## src/rtl/fetch_sequencer.sv

```systemverilog
// Byte-serial instruction fetcher: reads one- or two-byte instructions from a 4K ROM
// and offers each to a consumer with a valid/ready handshake.
module fetch_sequencer #(
    parameter logic [11:0] RESET_PC    = 12'h000,
    parameter logic [7:0]  HALT_OPCODE = 8'hFF
) (
    input  logic        clk,
    input  logic        reset,
    input  logic        start,
    input  logic        stall,
    input  logic [7:0]  rom_data,
    input  logic        instr_ready,
    input  logic        pc_load,
    input  logic [11:0] pc_load_value,
    output logic [11:0] rom_addr,
    output logic [11:0] pc,
    output logic [7:0]  instr,
    output logic [7:0]  operand,
    output logic        instr_valid,
    output logic        busy,
    output logic        halted
);

    // state | meaning: IDLE wait start | FETCH opcode | OPERAND 2nd byte | ISSUE offer | HALT wait start
    typedef enum logic [2:0] {
        S_IDLE    = 3'd0,
        S_FETCH   = 3'd1,
        S_OPERAND = 3'd2,
        S_ISSUE   = 3'd3,
        S_HALT    = 3'd4
    } state_t;

    state_t      state_q, state_d;
    logic [11:0] pc_q, pc_d;
    logic [7:0]  instr_q, instr_d;
    logic [7:0]  operand_q, operand_d;
    logic        valid_q, valid_d;
    logic        busy_q, busy_d;
    logic        halted_q, halted_d;

    always_comb begin
        state_d   = state_q;
        pc_d      = pc_q;
        instr_d   = instr_q;
        operand_d = operand_q;
        case (state_q)
            S_IDLE, S_HALT: begin
                if (start) state_d = S_FETCH;
            end
            S_FETCH: begin
                if (!stall) begin
                    instr_d   = rom_data;
                    operand_d = 8'h00;
                    pc_d      = pc_q + 12'd1;
                    // The halt opcode carries no operand, so a resume starts right after it.
                    if (rom_data[7] && (rom_data != HALT_OPCODE)) state_d = S_OPERAND;
                    else                                           state_d = S_ISSUE;
                end
            end
            S_OPERAND: begin
                if (!stall) begin
                    operand_d = rom_data;
                    pc_d      = pc_q + 12'd1;
                    state_d   = S_ISSUE;
                end
            end
            S_ISSUE: begin
                if (instr_ready) begin
                    if (instr_q == HALT_OPCODE) begin
                        state_d = S_HALT;
                    end else begin
                        state_d = S_FETCH;
                        if (pc_load) pc_d = pc_load_value;
                    end
                end
            end
            default: state_d = S_IDLE;
        endcase

        // Status outputs are registered copies of the next state.
        valid_d  = (state_d == S_ISSUE);
        busy_d   = (state_d == S_FETCH) || (state_d == S_OPERAND) || (state_d == S_ISSUE);
        halted_d = (state_d == S_HALT);
    end

    always_ff @(posedge clk or posedge reset) begin
        if (reset) begin
            state_q   <= S_IDLE;
            pc_q      <= RESET_PC;
            instr_q   <= 8'h00;
            operand_q <= 8'h00;
            valid_q   <= 1'b0;
            busy_q    <= 1'b0;
            halted_q  <= 1'b0;
        end else begin
            state_q   <= state_d;
            pc_q      <= pc_d;
            instr_q   <= instr_d;
            operand_q <= operand_d;
            valid_q   <= valid_d;
            busy_q    <= busy_d;
            halted_q  <= halted_d;
        end
    end

    assign rom_addr    = pc_q;
    assign pc          = pc_q;
    assign instr       = instr_q;
    assign operand     = operand_q;
    assign instr_valid = valid_q;
    assign busy        = busy_q;
    assign halted      = halted_q;

endmodule

```

## config.mk

```make
export PLATFORM = asap7
export DESIGN_NAME = fetch_sequencer
export DESIGN_NICKNAME = d
export VERILOG_FILES = /design/src/rtl/fetch_sequencer.sv
export SDC_FILE = /design/constraint.sdc
export NUM_CORES = 1
export LEC_CHECK = 0
export BUFFER_PORTS_ARGS = -buffer_cell BUFx2_ASAP7_75t_R
export CORE_ASPECT_RATIO = 1.75
export CORE_MARGIN = 0.75
export CORE_UTILIZATION = 57
export CORNER = TC
export CTS_CLUSTER_DIAMETER = 50
export DETAILED_ROUTE_END_ITERATION = 8
export PLACE_DENSITY = 0.95
export RECOVER_POWER = 50
export SLEW_MARGIN = 20
export SYNTH_ARGS = -nofsm -noshare
export SYNTH_HDL_FRONTEND = slang
export SYNTH_SLANG_ARGS = --single-unit
```

## constraint.sdc

```tcl
# times in ps, capacitances in fF
create_clock -name clk -period 395 [get_ports clk]
set_input_delay 79 -clock clk [delete_from_list [all_inputs] [get_ports clk]]
set_output_delay 79 -clock clk [all_outputs]
set_load 0.5 [all_outputs]
```

# After elaboration in Yosys (flattened, before gate mapping)
# Index checks and enable logic that the tools add are counted.
[classes]
add_sub_neg = 1
n_mul = 0
div = 0
magnitude_cmp = 0
n_eq_ne = 16
shifts = 0
n_mux = 15
bitwise_logic = 1
n_reduce_logical = 11
[ops]
columns = ["operator", "count"]
rows = [
  ["$mux W12", 4],
  ["$pmux W12 S2", 1],
  ["$mux W8", 2],
  ["$pmux W8 S2", 1],
  ["$mux W3", 5],
  ["$add A12 B1 Y12 const B", 1],
  ["$eq A3 B2 Y1 const B", 4],
  ["$ne A2 B2 Y1 const B", 6],
  ["$pmux W3 S4", 1],
  ["$eq A8 B8 Y1 const B", 1],
  ["$ne A8 B8 Y1 const B", 1],
  ["$eq A3 B1 Y1 const B", 2],
  ["$eq A3 B3 Y1 const B", 2],
  ["$reduce_and A5 Y1", 1],
  ["$reduce_bool A2 Y1", 2],
  ["$reduce_or A2 Y1", 2],
  ["$logic_not A3 Y1", 1],
  ["$reduce_and A3 Y1", 1],
  ["$logic_or A1 B1 Y1", 2],
  ["$reduce_and A2 Y1", 1],
  ["$logic_and A1 B1 Y1", 1],
  ["$mux W1", 1],
  ["$not A1 Y1", 1],
]
[totals]
regBits = 34
latch_bits = 0
ramBits = 0
romBits = 0
in_bits = 26
output_inout_bits = 43
elab_cells = 51
n_memories = 0

# Depth between registers and ports, before layout
# Gate-level depths: netlist of run 1.
[depth]
ltp_word = 8
mapped_depth = 7
depth_no_buf = 5

# Worst setup path before layout of run 1
# Ideal clock, no wire load.
[synth_path]
kind = "register to register"
startpoint = "register pc_q[0], in the netlist pc[0]"
endpoint = "register pc_q[10], in the netlist pc[10]"
setup_time_ps = 28.2
t_arrival_ps = 240.1
t_required_ps = 366.8
setup_slack_ps = 126.7
stages_incl_launch_ff = 6
path_buffers = 0
period_less_slack_ps = 268.3
path_cell_list = "DFFASRHQNx1 -> OR4x2 -> OR3x2 -> OA21x2 -> OR3x1 -> AOI22x1"
[synth_via]
elab_chain_cells = 3
[synth_rtl]
columns = ["item", "line_no", "text"]
rows = [
  ["from (decl)", "34", "logic [11:0] pc_q, pc_d;"],
  ["from (signal assigned)", "97", "pc_q <= pc_d;"],
  ["$add A12 B1 Y12", "54, 63", ""],
  ["$mux W12", "51, 61", ""],
  ["$pmux W12 S2", "46", "case (state_q)"],
]
# No other way between the ends. The select of a mux whose other input is x is not followed.
# A chain may end at the register's enable or synchronous reset.

==> results.toml, run 1 <==
[global_routing]
grt_use_m4_pct = 3.27
grt_util_m2_pct = 16.9
top_usage_layer = "M3"
use_m3_pct = 23.5
grt_pass1_vias = 2269
grtUsageTotal_pct = 9.85
grt_overflow_total = 0
grt_pass1_wl_microns = 986
grt_max_degree = 34

[status]
status = "finished clean"

[drt]
drtAntennaViolNets = 0
drt_iter0_drc = 83
routed-wl-m3_microns = 335
drc_errors = 0
dr.pass1.iters = 4
wl_m2_microns = 169
dr_wl_m4_microns = 55
vias = 2256
vias_per_cell = 6.05
wl_microns = 589
routedWlPerCell_microns = 1.58

[hold_path]
hold_class = "in2reg"

[power]
power_uw = 626
p_per_area_mw_per_mm2 = 17300
max-vdd-ir-drop_uv = 9280
p_leak_uw = 0.0229

[clocking]
cts_setup_buffers = 0
path_clk_slew_ps = 31
ctsRootBufferMaster = "BUFx2"
cts_tree = "done"
postCtsHoldBufs = 0
cts_resized = 0
cts_max_level = 2
clock_latency_ps = 51
cts_max_path_buffers = 2
cts_buffers = 5
cts.sinks = 33

[setup_path]
cp_slowest_cell = "DFFASRHQNx1"
cp_data_required_time_ps = 440
start_kind = "flop"
cp_common_cell = "NOR2x1"
arrival_ps = 374
path_delay_family = "simple AND/OR/NAND/NOR gates"
worst-path-buf-inv = 1
crit_fanout = 14
crit_type = "reg2reg"
cpPeakStageDelay_ps = 98
critPathCaptureType = "flop"
crit_chain = "INVx5, OR3x1, NOR2x1, NOR2x1, OA211x2"

[yosys]
synth_area_leaders = "DFFASRHQNx1, INVx1, AO22x1"
ys_ff_latch = 33
avgSynthCellArea_sq_um = 0.134
netlist_area_sq_um = 29.1
synth_area_leader_cell = "DFFASRHQNx1"
syn_inst = 218
synth_top_area_share_pct = 42.9
yosysSeqAreaShare_pct = 42.9
yosysWarnings = 1
synth.distinct_cells = 35

[timing]
tns_ps = 0
timing.final.crit_share_pct = 83.3
worst_slew_pin_slew_ps = 139
fin_ws_ps = 65.9
final-setup-viol-count = 0
min_period_ps = 329
slew_violations = 0
rsz0062_at_grt = "false"
maxSlewHeadroom_pct = 56.7
clock.fmax_mhz = 3040
hold_viol = 0
finClkSkew_ps = 4.96

[cells_and_area]
fin_cells = 373
layout-drive-gt1-share_pct = 38.4
fin_nets = 331
area_growth_pct = 24.4
diodes = 0
fill_cells = 261
fin_area_sq_um = 36.2

[floorplanning]
start_util_pct = 59.4
dieWidth_microns = 6.91
die_y_microns = 11.0
coreArea_sq_um = 49.1
die-area_sq_um = 75.7
rows = 34
ios = 69

[place]
placed_cells = 366
pre_cts_slack_ps = 75.4
dp_hpwl_microns = 478
globalplace.congestion = 0.526
placed_area_sq_um = 35.7
portBuffers = 68

[run]
max-cap-violations = 0
[cell usage after synthesis]
master	count
OA21x2	15
TIEHIx1	1
NOR3x1	1
AO21x1	8
AO32x1	2
BUFx4f	1
OA211x2	4
OR2x2	2
OR2x4	1
NOR2x1	6
AOI21x1	1
NAND2x1	13
AND2x2	3
OR4x2	1
OR3x2	1
AO22x1	12
AO31x2	1
OAI21x1	2
NOR2x2	1
BUFx2	13
AOI22x1	2
AO22x2	7
OAI22x1	1
DFFASRHQNx1	33
INVx5	1
INVx1	40
XOR2x2	1
NAND2x2	1
AND3x1	6
BUFx6f	4
BUFx3	4
INVx2	2
AND4x1	3
OR4x1	7
OR3x1	17
[power breakdown]
group	internal (uW)	leakage (uW)	switching [uW]	total, uW
clock network	23.8	0.000648	31.0	54.8
registers	153	0.00568	40.4	193
logic	197	0.0165	181	379
[state kept, by name, indices dropped and copies added, names as in the netlist]
name	count
state_q	2
operand	8
instr_valid	1
pc	12
busy	1
halted	1
instr	8
[worst paths after layout]
path | startpoint | end | slack [ps] | depth (start not counted)
worst max-delay path | halted$_DFF_PP0_ | pc[0]$_DFFE_PP0P_ | 66 | 5
worst min-delay path | rom_data[3] | operand[3]$_DFFE_PP0P_ | 47 | 2
worst max register to register | halted$_DFF_PP0_ | pc[0]$_DFFE_PP0P_ | 66 | 5
worst min register to register | pc[10]$_DFFE_PP0P_ | pc[10]$_DFFE_PP0P_ | 59 | 1
max in group asynchronous | reset | operand[0]$_DFFE_PP0P_ | 291 | 3
min in group asynchronous | reset | instr[4]$_DFFE_PP0P_ | 73 | 3
[cells in the final DEF, fill, tap and decap left out, types with 2 or more instances in the layout]
master,n
OR2x2,2
NOR2x1,6
OAI21x1,2
OR3x1,17
AO21x1,8
OR4x1,7
DFFASRHQNx1,33
OA211x2,4
AO22x2,7
INVx1,41
BUFx2,75
AND2x2,3
AO32x1,2
AND4x1,3
AOI22x1,2
TIEHIx1,33
AO22x1,12
OA21x2,15
AND3x1,6
NAND2x1,13
[area by class of cell]
class / instances / area [sq um] / area share (%)
well taps: 68 / 1.98 / 5.47
clock buffers: 7 / 0.612 / 1.69
multi-input cells: 119 / 12.6 / 34.8
repair buffers: 70 / 5.12 / 14.1
tie cells: 33 / 1.44 / 3.98
inverters: 43 / 1.95 / 5.39
flip-flops and latches: 33 / 12.5 / 34.5
[routing by layer]
| metal | share of wire, % | up-vias |
|---|---|---|
| M1 | - | 860 |
| M2 | 29 | 1194 |
| M3 | 57 | 159 |
| M4 | 9.3 | 43 |
| M5 | 5.1 | 0 |
| M6 | 0 | 0 |
| M7 | 0 | - |
[logic make-up (layout without fill, tap and decap cells)]
| kind of cell | after synthesis | count (layout) | synth area share [%] |
|---|---|---|---|
| DFF | 33 | 33 | 42.9 |
| and+or+nand+nor | 63 | 63 | 20.3 |
| xor gates and xnor gates | 1 | 1 | 0.550 |
| other | 1 | 33 | 0.150 |
| buffers and inverters | 65 | 120 | 13.6 |
| AOI/OAI and AO/OA | 55 | 55 | 22.5 |
[per-stage QoR]
| stage | utilization [%] | hold slack, ps |
|---|---|---|
| 5_1_grt | 73.9 | 44.8 |
| 3_3_place_gp | 72.7 | 59.1 |
| 4_1_cts | 73.9 | 46.3 |
| 2_1_floorplan | - | 57.3 |
| 6_report | 73.9 | 46.6 |
| 3_5_place_dp | 72.7 | 61.1 |
Note: power is estimated with default switching activity, not from simulation.
==> inputs of run 2 (changes only) <==
--- a/config.mk
+++ b/config.mk
@@ -8,11 +8,11 @@
 export BUFFER_PORTS_ARGS = -buffer_cell BUFx2_ASAP7_75t_R
 export CORE_ASPECT_RATIO = 1.75
 export CORE_MARGIN = 0.75
-export CORE_UTILIZATION = 57
+export CORE_UTILIZATION = 47
 export CORNER = TC
 export CTS_CLUSTER_DIAMETER = 50
 export DETAILED_ROUTE_END_ITERATION = 8
-export PLACE_DENSITY = 0.95
+export PLACE_DENSITY = 0.87
 export RECOVER_POWER = 50
 export SLEW_MARGIN = 20
 export SYNTH_ARGS = -nofsm -noshare
==> constraint.sdc (replaced) <==
# times in ps, capacitances in fF
create_clock -name clk -period 290 [get_ports clk]
set_input_delay 58 -clock clk [delete_from_list [all_inputs] [get_ports clk]]
set_output_delay 58 -clock clk [all_outputs]
set_load 0.5 [all_outputs]
==> results.toml, run 2 (synthesis gave the netlist of run 1 again) <==
[status]
status = "finished clean"

[clocking]
ctsRootBufferMaster = "BUFx2"
postCtsHoldBufs = 0
path_clk_slew_ps = 35
cts_max_level = 2
cts_resized = 0
clock_latency_ps = 53
cts_tree = "done"
cts_buffers = 5
cts.sinks = 33
cts_max_path_buffers = 2
cts_setup_buffers = 0

[power]
switching_share_pct = 40.0
p_per_area_mw_per_mm2 = 23800
power_uw = 887
max-vdd-ir-drop_uv = 4750
share_comb_of_total_power_pct = 61.9
p_int_uw = 532
pwr-share-seq_pct = 28.7
p_leak_uw = 0.0241
clock_power_share_pct = 9.4
p_sw_uw = 355

[floorplanning]
die_y_microns = 11.9
start_util_pct = 47.8
dieWidth_microns = 7.45
coreArea_sq_um = 60.9
ios = 69
die-area_sq_um = 88.8
rows = 38

[timing]
slew_violations = 0
rsz0062_at_grt = "false"
clock.fmax_mhz = 3550
finClkSkew_ps = 5.43
worst_slew_pin_slew_ps = 146
tns_ps = 0
final-setup-viol-count = 0
maxSlewHeadroom_pct = 54.3
fin_ws_ps = 8.63
hold_viol = 0
min_period_ps = 281
timing.final.crit_share_pct = 97.0

[place]
pre_cts_slack_ps = 3.42
portBuffers = 68
dp_hpwl_microns = 475
globalplace.congestion = 0.530

[cells_and_area]
layout_common_cells = "BUFx2, INVx1, DFFASRHQNx1, TIEHIx1, OR3x1"
layout-drive-gt1-share_pct = 40.8
postLayoutCoreUtil_pct = 61.3
largest_reg_flops = 12
fin_nets = 339
area_growth_pct = 28.1
layout_commonest_cell = "BUFx2"
diodes = 0

[global_routing]
grt_pass1_vias = 2324
grtUsageTotal_pct = 8.48
grt_max_degree = 34
grt_overflow_total = 0
grt_pass1_wl_microns = 971

[setup_path]
r2r-start = "pc[1]$_DFFE_PP0P_"
cpPeakStageDelay_ps = 77
critPathCaptureType = "flop"
crit_path_start = "pc[1]$_DFFE_PP0P_"
crit_chain = "OR4x2, OR3x2, OA21x2, OR3x1, AOI22x1"
r2r_cells = 5
crit_end = "pc[10]$_DFFE_PP0P_"
cp_data_required_time_ps = 323
rr_endpoint = "pc[10]$_DFFE_PP0P_"
crit_fanout = 6
cp_slowest_cell = "DFFASRHQNx1"
arrival_ps = 314
ff2ff_setup_slack_ps = 9
crit_type = "reg2reg"
start_kind = "flop"

[drt]
drtAntennaViolNets = 0
drc_errors = 0
wl_microns = 592
vias = 2243
vias_per_cell = 5.75
dr.pass1.iters = 4
drt_iter0_drc = 36
routedWlPerCell_microns = 1.52

[hold_path]
hold_class = "in2reg"

[run]
max-cap-violations = 0
## run 2: power by group through the flow
stage                     logic, uW  clock network [uW]  registers [uW]
after CTS                       548                83.4             255
after global placement          539                   0             257
final                           549                83.5             254
after global routing            577                87.5             258
after floorplan                 461                   0             249
after detailed placement        547                   0             259
## run 2: layout make-up
| cell class | instances | area [sq um] |
|---|---|---|
| Multi-Input combinational cell | 119 | 12.7 |
| Timing Repair Buffer | 78 | 5.80 |
| Inverter | 43 | 1.97 |
| Tie cell | 33 | 1.44 |
| Clock buffer | 6 | 0.569 |
| Fill cell | 337 | 23.6 |
| Clock inverter | 2 | 0.146 |
| Sequential cell | 33 | 12.5 |
| Tap cell | 76 | 2.22 |
## run 2: critical path: cells and delay by family (launching register included)
kind / cells / cell delay (ps)
compound gates: 2 / 43
simple gates: 3 / 140
flops: 1 / 77
## run 2: stage by stage
stage	hold slack, ps	std cells	area (sq um)
finish	20.9	390	37.3
global route	17.3	390	37.3
CTS	20.7	390	37.3
detailed placement	61.6	382	36.6
global placement	58.9	382	36.6
floorplan	57.3	250	30.5
## run 2: metal layers
| metal | share of wire (%) | up-vias | global-route usage (%) | wire [microns] |
|---|---|---|---|---|
| M1 | - | 877 | - | - |
| M2 | 31 | 1189 | 14.5 | 181 |
| M3 | 56 | 138 | 20.4 | 331 |
| M4 | 7.6 | 39 | 2.82 | 45 |
| M5 | 5.4 | 0 | 3.41 | 32 |
| M6 | 0 | 0 | 0 | 0 |
| M7 | 0 | - | 0 | 0 |
## run 2: worst min-delay path by stage
stage | from | end | slack [ps] | cells after the start
3_5_place_dp | pc[10]$_DFFE_PP0P_ | pc[10]$_DFFE_PP0P_ | 62 | 1
6_report | rom_data[6] | operand[6]$_DFFE_PP0P_ | 21 | 2
2_1_floorplan | pc[10]$_DFFE_PP0P_ | pc[10]$_DFFE_PP0P_ | 57 | 1
3_3_place_gp | pc[10]$_DFFE_PP0P_ | pc[10]$_DFFE_PP0P_ | 59 | 1
4_1_cts | rom_data[6] | operand[6]$_DFFE_PP0P_ | 21 | 2
5_1_grt | rom_data[6] | operand[6]$_DFFE_PP0P_ | 17 | 2
